===== config.mk =====
export PLATFORM = asap7
export DESIGN_NAME = aes_cipher_serializer_flat
export DESIGN_NICKNAME = d
export VERILOG_FILES = /design/src/rtl/aes_cipher_serializer_if.sv /design/src/rtl/aes_cipher_serializer.sv /design/src/flat_wrapper.sv
export SDC_FILE = /design/constraint.sdc
export NUM_CORES = 1
export LEC_CHECK = 0
export CAP_MARGIN = 20
export CORE_ASPECT_RATIO = 0.5
export CORE_MARGIN = 2.5
export CORE_UTILIZATION = 50
export CORNER = TC
export DETAILED_ROUTE_END_ITERATION = 8
export DONT_BUFFER_PORTS = 1
export PLACE_DENSITY_LB_ADDON = 0.05
export SLEW_MARGIN = 10
export SYNTH_ARGS = -nofsm -noshare
export SYNTH_HDL_FRONTEND = slang
export SYNTH_SLANG_ARGS = --single-unit
export TNS_END_PERCENT = 100

===== constraint.sdc =====
# times in ps, capacitances in fF
create_clock -name clk -period 580 [get_ports clk]
set_clock_uncertainty 20 [all_clocks]
set_input_delay 87 -clock clk [delete_from_list [all_inputs] [get_ports clk]]
set_output_delay 87 -clock clk [all_outputs]
set_load 5 [all_outputs]

===== src/rtl/aes_cipher_serializer_if.sv =====
// Stream bundle between the AES encrypt wrapper, the cipher serializer and its consumer.
// The slave modport is the serializer's view. The master modport is the view of whatever
// drives the serializer.
interface aes_cipher_serializer_if #(
    parameter int unsigned DATA_W = 128,
    parameter int unsigned WORD_W = 32,
    parameter int unsigned DEPTH  = 2
);
    localparam int unsigned LVL_W = $clog2(DEPTH + 1);

    logic              valid_in;
    logic [DATA_W-1:0] cipher_in;
    logic              out_ready;
    logic              out_valid;
    logic [WORD_W-1:0] out_data;
    logic              out_last;
    logic [LVL_W-1:0]  level;
    logic              overflow;

    modport master (
        output valid_in,
        output cipher_in,
        output out_ready,
        input  out_valid,
        input  out_data,
        input  out_last,
        input  level,
        input  overflow
    );

    modport slave (
        input  valid_in,
        input  cipher_in,
        input  out_ready,
        output out_valid,
        output out_data,
        output out_last,
        output level,
        output overflow
    );
endinterface


===== src/rtl/aes_cipher_serializer.sv =====
// Buffers up to DEPTH cipher blocks and emits each one MSW-first as WORD_W-bit words over a
// valid/ready stream. Blocks that arrive while the buffer is full are dropped. A sticky flag
// records that a drop has happened.
module aes_cipher_serializer #(
    parameter int unsigned DATA_W = 128,
    parameter int unsigned WORD_W = 32,
    parameter int unsigned DEPTH  = 2
) (
    input logic                    clk,
    input logic                    rst_n,
    aes_cipher_serializer_if.slave bus
);
    localparam int unsigned WORDS = DATA_W / WORD_W;
    localparam int unsigned IDX_W = (WORDS > 1) ? $clog2(WORDS) : 1;
    localparam int unsigned PTR_W = (DEPTH > 1) ? $clog2(DEPTH) : 1;
    localparam int unsigned LVL_W = $clog2(DEPTH + 1);

    localparam logic [IDX_W-1:0] LAST_IDX = IDX_W'(WORDS - 1);
    localparam logic [PTR_W-1:0] LAST_PTR = PTR_W'(DEPTH - 1);
    localparam logic [LVL_W-1:0] FULL_LVL = LVL_W'(DEPTH);

    logic [DATA_W-1:0] mem [DEPTH];
    logic [PTR_W-1:0]  wr_ptr_q, wr_ptr_d;
    logic [PTR_W-1:0]  rd_ptr_q, rd_ptr_d;
    logic [LVL_W-1:0]  level_q, level_d;
    logic [IDX_W-1:0]  idx_q, idx_d;
    logic              overflow_q, overflow_d;

    logic              valid;
    logic              xfer;
    logic              last_xfer;
    logic              space;
    logic              wr_en;
    logic              drop;
    logic [DATA_W-1:0] head;
    logic [WORD_W-1:0] head_words [WORDS];

    function automatic logic [PTR_W-1:0] ptr_adv(input logic [PTR_W-1:0] p);
        return (p == LAST_PTR) ? '0 : p + PTR_W'(1);
    endfunction

    // Split the head block into words, index 0 being the most significant.
    assign head = mem[rd_ptr_q];
    for (genvar g = 0; g < WORDS; g++) begin : g_words
        assign head_words[g] = head[DATA_W-1-g*WORD_W -: WORD_W];
    end

    // Handshake decode and next-state. The last word leaving frees a slot on the same edge.
    always_comb begin
        valid      = (level_q != '0);
        xfer       = valid && bus.out_ready;
        last_xfer  = xfer && (idx_q == LAST_IDX);
        space      = (level_q < FULL_LVL) || last_xfer;
        wr_en      = bus.valid_in && space;
        drop       = bus.valid_in && !space;

        wr_ptr_d   = wr_ptr_q;
        rd_ptr_d   = rd_ptr_q;
        idx_d      = idx_q;
        level_d    = level_q;
        overflow_d = overflow_q | drop;

        if (wr_en) begin
            wr_ptr_d = ptr_adv(wr_ptr_q);
        end
        if (last_xfer) begin
            rd_ptr_d = ptr_adv(rd_ptr_q);
            idx_d    = '0;
        end else if (xfer) begin
            idx_d = idx_q + IDX_W'(1);
        end

        unique case ({wr_en, last_xfer})
            2'b10:   level_d = level_q + LVL_W'(1);
            2'b01:   level_d = level_q - LVL_W'(1);
            default: level_d = level_q;
        endcase
    end

    // Control state with synchronous active-low reset.
    always_ff @(posedge clk) begin
        if (!rst_n) begin
            wr_ptr_q   <= '0;
            rd_ptr_q   <= '0;
            idx_q      <= '0;
            level_q    <= '0;
            overflow_q <= 1'b0;
        end else begin
            wr_ptr_q   <= wr_ptr_d;
            rd_ptr_q   <= rd_ptr_d;
            idx_q      <= idx_d;
            level_q    <= level_d;
            overflow_q <= overflow_d;
        end
    end

    // Block storage has no reset. Writes are suppressed while reset is asserted.
    always_ff @(posedge clk) begin
        if (rst_n && wr_en) begin
            mem[wr_ptr_q] <= cipher_in_sel();
        end
    end

    function automatic logic [DATA_W-1:0] cipher_in_sel();
        return bus.cipher_in;
    endfunction

    // Outputs come from registers only. Data is forced to zero when nothing is held, so reset
    // never exposes stale storage.
    assign bus.out_valid = valid;
    assign bus.out_data  = valid ? head_words[idx_q] : '0;
    assign bus.out_last  = valid && (idx_q == LAST_IDX);
    assign bus.level     = level_q;
    assign bus.overflow  = overflow_q;

endmodule


===== src/flat_wrapper.sv =====
// flat-port wrapper written by rule: the top's interface ports become plain ports
module aes_cipher_serializer_flat 
#(
    parameter int unsigned DATA_W = 128,
    parameter int unsigned WORD_W = 32,
    parameter int unsigned DEPTH  = 2
)
  (clk, rst_n, bus_valid_in, bus_cipher_in, bus_out_ready, bus_out_valid, bus_out_data, bus_out_last, bus_level, bus_overflow);
  aes_cipher_serializer_if #(.DATA_W(DATA_W), .WORD_W(WORD_W), .DEPTH(DEPTH)) bus_i ();
  input logic clk;
  input logic rst_n;
  input wire logic [$bits(bus_i.valid_in)-1:0] bus_valid_in;
  input wire logic [$bits(bus_i.cipher_in)-1:0] bus_cipher_in;
  input wire logic [$bits(bus_i.out_ready)-1:0] bus_out_ready;
  output wire logic [$bits(bus_i.out_valid)-1:0] bus_out_valid;
  output wire logic [$bits(bus_i.out_data)-1:0] bus_out_data;
  output wire logic [$bits(bus_i.out_last)-1:0] bus_out_last;
  output wire logic [$bits(bus_i.level)-1:0] bus_level;
  output wire logic [$bits(bus_i.overflow)-1:0] bus_overflow;
  assign bus_i.valid_in = bus_valid_in;
  assign bus_i.cipher_in = bus_cipher_in;
  assign bus_i.out_ready = bus_out_ready;
  assign bus_out_valid = bus_i.out_valid;
  assign bus_out_data = bus_i.out_data;
  assign bus_out_last = bus_i.out_last;
  assign bus_level = bus_i.level;
  assign bus_overflow = bus_i.overflow;
  aes_cipher_serializer #(.DATA_W(DATA_W), .WORD_W(WORD_W), .DEPTH(DEPTH)) u_core (.clk(clk), .rst_n(rst_n), .bus(bus_i));
endmodule

# == Yosys cells after proc, flatten, opt, wreduce, memory -nomap -nowiden ==
# Memory sizes are Yosys's and may differ from the RTL's. A register that Yosys moved wholly into a read port is not among the register bits.
# Index checks and enable logic that the tools add are counted.
# word_totals
register_bits,7
mem_bits_rw,256
inputBits,132
output_inout_bits,37
elab_cells,41
memories,1
# classes
n_addsub,5
order_cmp,2
eq_ne,3
mux,11
bitwise_logic,3
n_reduce_logical,11
# memory_table
name,words,width,read_ports,rd_ports_with_merged_regs,write_ports,line,text
u_core.mem,2,128,1,1,1,aes_cipher_serializer.sv:22,logic [DATA_W-1:0] mem [DEPTH];
# ops
operator,count
$mux W32,3
$bmux W32 S2,1
$logic_and A1 B1 Y1,6
$mux W1,6
$add A2 B1 Y2 const B,2
$eq A2 B2 Y1 const B,2
$pmux W2 S2,1
$reduce_bool A2 Y1,2
$ge A3 B3 Y1 const B,1
$not A2 Y3,1
$add A1 B1 Y1 const B,2
$eq A2 B1 Y1 const B,1
$lt A2 B2 Y1 const B,1
$reduce_or A2 Y1,1
$sub A2 B1 Y2 const B,1
$logic_not A1 Y1,1
$logic_or A1 B1 Y1,1
$not A1 Y1,1
$or A1 B1 Y1,1

# == Depth between registers and ports, before layout ==
# Gate-level depths: netlist (run 1).
# depth
ltp_word,8
depth_mapped,7
depth_no_buf,4

# == Worst setup path after synthesis (run 1) ==
# Ideal clock, no wire load.
# synth_path
path_kind,reg-to-output
startpoint,register u_core.idx_q[1]
endpoint,output port bus_out_data[10]
arrival_time_ps,227.2
t_required_ps,473.0
path_slack_ps,245.8
path_stages_with_launch,6
path_buffers,2
path_cell_list,DFFHQNx1 -> NOR2x2 -> BUFx2 -> BUFx2 -> AO33x2 -> OA21x2
# synth_via
elab_chain_len,5
# synth_lines
element,line,text
"start, declared",aes_cipher_serializer.sv:26,"logic [IDX_W-1:0] idx_q, idx_d;"
"start signal, assigned",aes_cipher_serializer.sv:91,idx_q <= idx_d;
$not A2 Y3 (implied by the code),aes_cipher_serializer.sv:111,assign bus.out_data = valid ? head_words[idx_q] : '0;
$bmux W32 S2,aes_cipher_serializer.sv:111,
$mux W32 (implied by the code) (2 in series),aes_cipher_serializer.sv:111,
$mux W32,aes_cipher_serializer.sv:111,
"end, declared",flat_wrapper.sv:16,output wire logic [$bits(bus_i.out_data)-1:0] bus_out_data;
# No other way between the ends. The select of a mux whose other input is x is not followed.

==> results.sh, run 1 <==
export IMPL_grt_overflow_total=0
export IMPL_grt_pass1_vias=11500
export IMPL_drtIter0Drc=286
export IMPL_synth_area_leaders="DFFHQNx1 (40%), NAND2x1 (23%), OAI22x1 (19%)"
export IMPL_cts_tree="done"
export IMPL_timing_setup_tns_ps=0
export IMPL_reg2regPathDepth=5
export IMPL_core_area_sq_um=372
export IMPL_fin_ws_ps=57.4
export IMPL_dp_slack_ps=167
export IMPL_seqPwrFrac_pct=56.6
export IMPL_maxCapViolations=0
export IMPL_yosys_most_used_dff="DFFHQNx1"
export IMPL_track_usage_pct=8.65
export IMPL_period_needed_ps=523
export IMPL_wirelength_microns=4630
export IMPL_cts_sinks=264
export IMPL_timing_rr_end="u_core.mem[0][48]"
export IMPL_p_per_area_nw_per_um2=8610
export IMPL_ir_drop_mv=2.47
export IMPL_area_delta_synth_final_pct=3.64
export IMPL_cp_arrival_ps=416
export IMPL_clk_latency_ps=85
export IMPL_diodes=0
export IMPL_start_util_pct=51.3
export IMPL_wl_m2_microns=1850
export IMPL_r2r_slack_ps=131
export IMPL_cts_max_path_buffers=3
export IMPL_holdWs_ps=4.91
export IMPL_multi_input_area_sq_um=98.3
export IMPL_highest_layer="M5"
export IMPL_placed_cells=1318
export IMPL_root_buffer="BUFx8"
export IMPL_syn_instance_count=1303
export IMPL_combPwrFrac_pct=21.8
export IMPL_synthArstFlopShare_pct=0
export IMPL_syn_nets=1435
export IMPL_final_cells=1474
export IMPL_synth_seq_area_share_pct=40.3
export IMPL_regArea_sq_um=77.0
export IMPL_dieArea_sq_um=614
export IMPL_wl_per_cell_microns=3.14
export IMPL_ioPinCount=169
export IMPL_wl_m4_microns=391
export IMPL_yosysTopAreaCell="DFFHQNx1"
export IMPL_p_int_mw=1.17
export IMPL_finalCritPeriodShare_pct=90.1
export IMPL_rsz0062_at_grt="false"
export IMPL_synth_top_area_share_pct=40.3
export IMPL_fp_dieH_microns=18.8
export IMPL_whs_endpoint="u_core.mem[0][17]"
export IMPL_hp_class="in2reg"
export IMPL_setup_viol_count_final=0
export IMPL_switching_share_pct=31.2
export IMPL_final_nets=1473
export IMPL_power_mw=1.70
export IMPL_numPortBuffers=0
export IMPL_crit_path_start_kind="register"
export IMPL_dr_wl_m3_microns=2140
export IMPL_yosysWarnings=1
export IMPL_cts_buffers=15
export IMPL_viasPerCell=8.66
export IMPL_hp_start="bus_cipher_in[17]"
export IMPL_critPathMaxFanout=66
export IMPL_crit_type="reg2out"
export IMPL_hold_depth=3
export IMPL_p_leak_nw=160
export IMPL_grt_pass1_wl_microns=6820
export IMPL_die_width_microns=32.6
export IMPL_routabilityCongestion=0.539
export IMPL_reg2reg_from="u_core.idx_q[1]"
export IMPL_cts_reportedPaths_clkPinSlew_ps=21
export IMPL_hold_viol_final=0
export IMPL_clkPwrFrac_pct=21.6
export IMPL_htree_num_levels=1
export IMPL_fp_row_count=50
export IMPL_ys_seq_elements=264
export IMPL_fmax_mhz=1910
export IMPL_syn_avg_cell_area_sq_um=0.146
export IMPL_drc_errors=0
export IMPL_status="completed"
export IMPL_synthDistinctLibCells=29
export IMPL_synth_most_common_cell="NAND2x1"
export IMPL_grt_max_degree=130
export IMPL_worst_pin_slew_ps=299
export IMPL_slew_viol_final=0
export IMPL_fillCellCount=1896
export IMPL_via_count=12800
export IMPL_drive_gt1_share_pct=21.7
export IMPL_ant_nets=0
export IMPL_syn_area_sq_um=191
export IMPL_dp_final_hpwl_microns=2940
export IMPL_synth_common_cells="NAND2x1 (510), DFFHQNx1 (264), OAI22x1 (255), BUFx2 (70), AO33x2 (63)"
export IMPL_relSlewSlack_pct=6.45
export IMPL_end_kind="output pin"
export IMPL_p_switching_mw=0.531
export IMPL_worstPathRequired_ps=473
export IMPL_dr_pass1_iters=6
-- area by class of cell --
cell class	count	area share, %
tap	126	1.86
clock buffer	20	2.46
multi-input combinational	899	49.7
inverter	9	0.229
sequential	264	38.9
clock inverter	4	0.206
timing repair buffer	152	6.61
-- cell usage in the layout (no fill, tap or decap), types with 2 or more instances in the layout --
| cell | instances |
|---|---|
| NAND2x1 | 510 |
| DFFHQNx1 | 263 |
| OAI22x1 | 255 |
| BUFx2 | 135 |
| AO33x2 | 63 |
| OA21x2 | 33 |
| BUFx16f | 12 |
| AND2x2 | 9 |
| BUFx6f | 9 |
| INVx1 | 8 |
| BUFx3 | 6 |
| BUFx10 | 5 |
| AO21x1 | 4 |
| AND3x1 | 4 |
| AOI21x1 | 4 |
| NOR2x1 | 3 |
| BUFx8 | 3 |
| XNOR2x2 | 2 |
| OR3x1 | 2 |
| INVx3 | 2 |
| BUFx24 | 2 |
-- flip-flops by register name, indices dropped and copies added (netlist names), named ones only --
name	count
u_core.bus.overflow	1
u_core.mem	256
u_core.idx_q	2
u_core.rd_ptr_q	1
u_core.bus.level	2
u_core.wr_ptr_q	1
-- per-layer routing --
layer	global-route usage, %	vias up
M1	-	4672
M2	20.5	7129
M3	16.5	784
M4	2.37	176
M5	2.77	0
M6	0	0
M7	0	-
-- what timing repair did --
| action | CTS | global route |
|---|---|---|
| hold endpoints to repair | 261 | 0 |
| hold buffers | 131 | 0 |
| setup buffers | 0 | 0 |
| resized for setup | 0 | 0 |
-- power by group through the flow --
stage	combinational, mW	sequential (mW)	clock (mW)
floorplan	0.322	0.970	0
global placement	0.338	0.982	0
detailed placement	0.342	0.984	0
CTS	0.369	0.965	0.372
global route	0.387	0.973	0.388
finish	0.371	0.964	0.368
-- worst max path at each step --
stage / cells past startpoint / from / endpoint
detailed placement: 5 / u_core.idx_q[1] / u_core.mem[1][71]
CTS: 5 / register / bus_out_data[25]
finish: 5 / register / bus_out_data[24]
global route: 5 / register / bus_out_data[24]
floorplan: 5 / u_core.idx_q[1] / bus_out_data[10]
global placement: 5 / u_core.idx_q[1] / u_core.mem[1][109]
-- per-stage QoR --
step	area [sq um]	util (%)
4_1_cts	197	53.1
3_5_place_dp	183	49.1
2_1_floorplan	191	-
3_3_place_gp	183	49.1
5_1_grt	198	53.2
6_report	198	53.2
-- critical path, stage by stage (launching register included) --
cell and delay, ps:
DFFHQNx3 78, BUFx10 54, BUFx24 56, NAND2x1 24
AO33x2 38, OA21x2 37
-- cell families after synthesis --
logic type | count (synthesis) | synth area share (%)
simple gates | 534 | 24.6
compound gates | 363 | 26.7
flops | 264 | 40.3
buf+inv | 140 | 8.15
xor+xnor | 2 | 0.168
Note: power is estimated with default switching activity, not from simulation.
==> inputs of run 2 (changes only) <==
- GPL_TIMING_DRIVEN: default -> 0
==> run 2 against run 1 <==
Compared with the run above:
- sequential share of layout area down 2.3 points
- register-to-register slack better by 150 ps
- combinational power up 6.2%
- wire length up 13%
- global-route usage up 1.1 points
==> results.sh, run 2 (synthesized netlist as in run 1, its figures left out) <==
export IMPL_cts_repair_resize_count=0
export IMPL_crit_path_start_kind="register"
export IMPL_p_per_area_nw_per_um2=8380
export IMPL_r2r_slack_ps=277
export IMPL_worst_pin_slew_ps=85.7
export IMPL_die_width_microns=32.6
export IMPL_multi_input_area_sq_um=98.3
export IMPL_reg2reg_from="u_core.idx_q[1]"
export IMPL_grt_pass1_vias=12400
export IMPL_final_nets=1581
export IMPL_final_cell_mix="NAND2x1 (510), DFFHQNx1 (264), OAI22x1 (255)"
export IMPL_top_register="u_core.mem"
export IMPL_wl_per_cell_microns=3.31
export IMPL_grt_use_m3_pct=19.8
export IMPL_rsz0062_at_grt="false"
export IMPL_finalCritPeriodShare_pct=81.0
export IMPL_dp_final_hpwl_microns=3970
export IMPL_regArea_sq_um=77.0
export IMPL_worstPathRequired_ps=473
export IMPL_start_util_pct=51.3
export IMPL_maxCapViolations=0
export IMPL_setup_worst_path_start="u_core.idx_q[0]"
export IMPL_area_delta_synth_final_pct=10.0
export IMPL_hp_class="in2reg"
export IMPL_fin_ws_ps=110
export IMPL_dr_wl_m3_microns=2490
export IMPL_fmax_mhz=2130
export IMPL_cts_reportedPaths_clkPinSlew_ps=20
export IMPL_diodes=0
export IMPL_reg2regPathDepth=7
export IMPL_grt_max_degree=26
export IMPL_final_common_cell="NAND2x1"
export IMPL_cp_arrival_ps=363
export IMPL_fillCellCount=1934
export IMPL_cts_max_path_buffers=3
export IMPL_largest_register_ffs=256
export IMPL_viasPerCell=8.56
export IMPL_power_mw=1.76
export IMPL_final_cells=1582
export IMPL_grt_pass1_wl_microns=7540
export IMPL_dp_slack_ps=205
export IMPL_dieArea_sq_um=614
export IMPL_grt_m2_usage_pct=22.9
export IMPL_crit_type="reg2out"
export IMPL_wl_m4_microns=441
export IMPL_drc_errors=0
export IMPL_cts_tree="done"
export IMPL_critPathMaxFanout=10
export IMPL_timing_setup_tns_ps=0
export IMPL_dr_pass1_iters=4
export IMPL_slew_viol_final=0
export IMPL_cp_endpoint="bus_out_data[20]"
export IMPL_ir_drop_mv=2.48
export IMPL_wirelength_microns=5240
export IMPL_grt_overflow_total=0
export IMPL_drtIter0Drc=315
export IMPL_fp_dieH_microns=18.8
export IMPL_cts_sinks=264
export IMPL_gr_usage_m4_pct=2.00
export IMPL_cts_buffers=15
export IMPL_status="completed"
export IMPL_ioPinCount=169
export IMPL_ant_nets=0
export IMPL_period_needed_ps=470
export IMPL_setup_viol_count_final=0
export IMPL_track_usage_pct=9.79
export IMPL_clk_latency_ps=85
export IMPL_htree_num_levels=1
export IMPL_drive_gt1_share_pct=27.4
export IMPL_grt_busiest_layer="M2"
export IMPL_end_kind="output pin"
export IMPL_core_area_sq_um=372
export IMPL_timing_rr_end="u_core.mem[0][59]"
export IMPL_p_leak_nw=183
export IMPL_via_count=13500
export IMPL_hold_viol_final=0
export IMPL_placed_cells=1429
export IMPL_relSlewSlack_pct=73.2
export IMPL_wl_m2_microns=2060
export IMPL_routabilityCongestion=0.571
export IMPL_root_buffer="BUFx8"
export IMPL_fp_row_count=50
export IMPL_numPortBuffers=0
[run 2: how the worst min path moves through the flow]
stage | start | endpoint | slack (ps) | cells past startpoint
after floorplan | u_core.mem[1][94] | u_core.mem[1][94] | 33 | 1
after global placement | u_core.mem[1][94] | u_core.mem[1][94] | 34 | 1
after detailed placement | u_core.mem[0][68] | u_core.mem[0][68] | 34 | 1
after CTS | bus_valid_in | u_core.bus.level[0] | 5 | 2
after global routing | bus_valid_in | u_core.bus.level[0] | 4 | 2
final | bus_valid_in | u_core.bus.level[0] | 8 | 2
[run 2: final cells by class]
class                      instances  area share, %
tap                              126           1.75
clock buffer                      23           2.72
timing repair buffer             129           4.48
sequential                       264           36.7
inverter                           9          0.201
clock inverter                     1          0.167
buffer                           131           7.21
multi-input combinational        899           46.8
[run 2: what timing repair did]
action | CTS | global route
setup buffers | 0 | 0
endpoints found under the hold margin | 262 | 0
hold buffers | 129 | 0
[run 2: critical path, cell delays in order (launching register included)]
cell      delay, ps
DFFHQNx1         66
INVx1            32
NOR2x1           37
BUFx2            47
AO33x2           51
OA21x2           37
[run 2: through the flow]
step | util (%) | area (sq um) | hold slack (ps)
after floorplan | - | 191 | 32.5
after global placement | 52.3 | 195 | 33.5
after detailed placement | 52.3 | 195 | 33.9
after global routing | 56.5 | 210 | 4.17
after CTS | 56.5 | 210 | 4.66
final | 56.5 | 210 | 7.64
[run 2: routing by layer]
layer | vias to the layer above | part of all wire, %
M1 | 4888 | -
M2 | 7644 | 39
M3 | 823 | 47
M4 | 188 | 8.4
M5 | 2 | 4.8
M6 | 0 | 0.019
M7 | - | 0
[run 2: where the power goes]
| part | switching [mW] | internal (mW) |
|---|---|---|
| logic | 0.208 | 0.187 |
| clock network | 0.191 | 0.208 |
| registers | 0.147 | 0.820 |
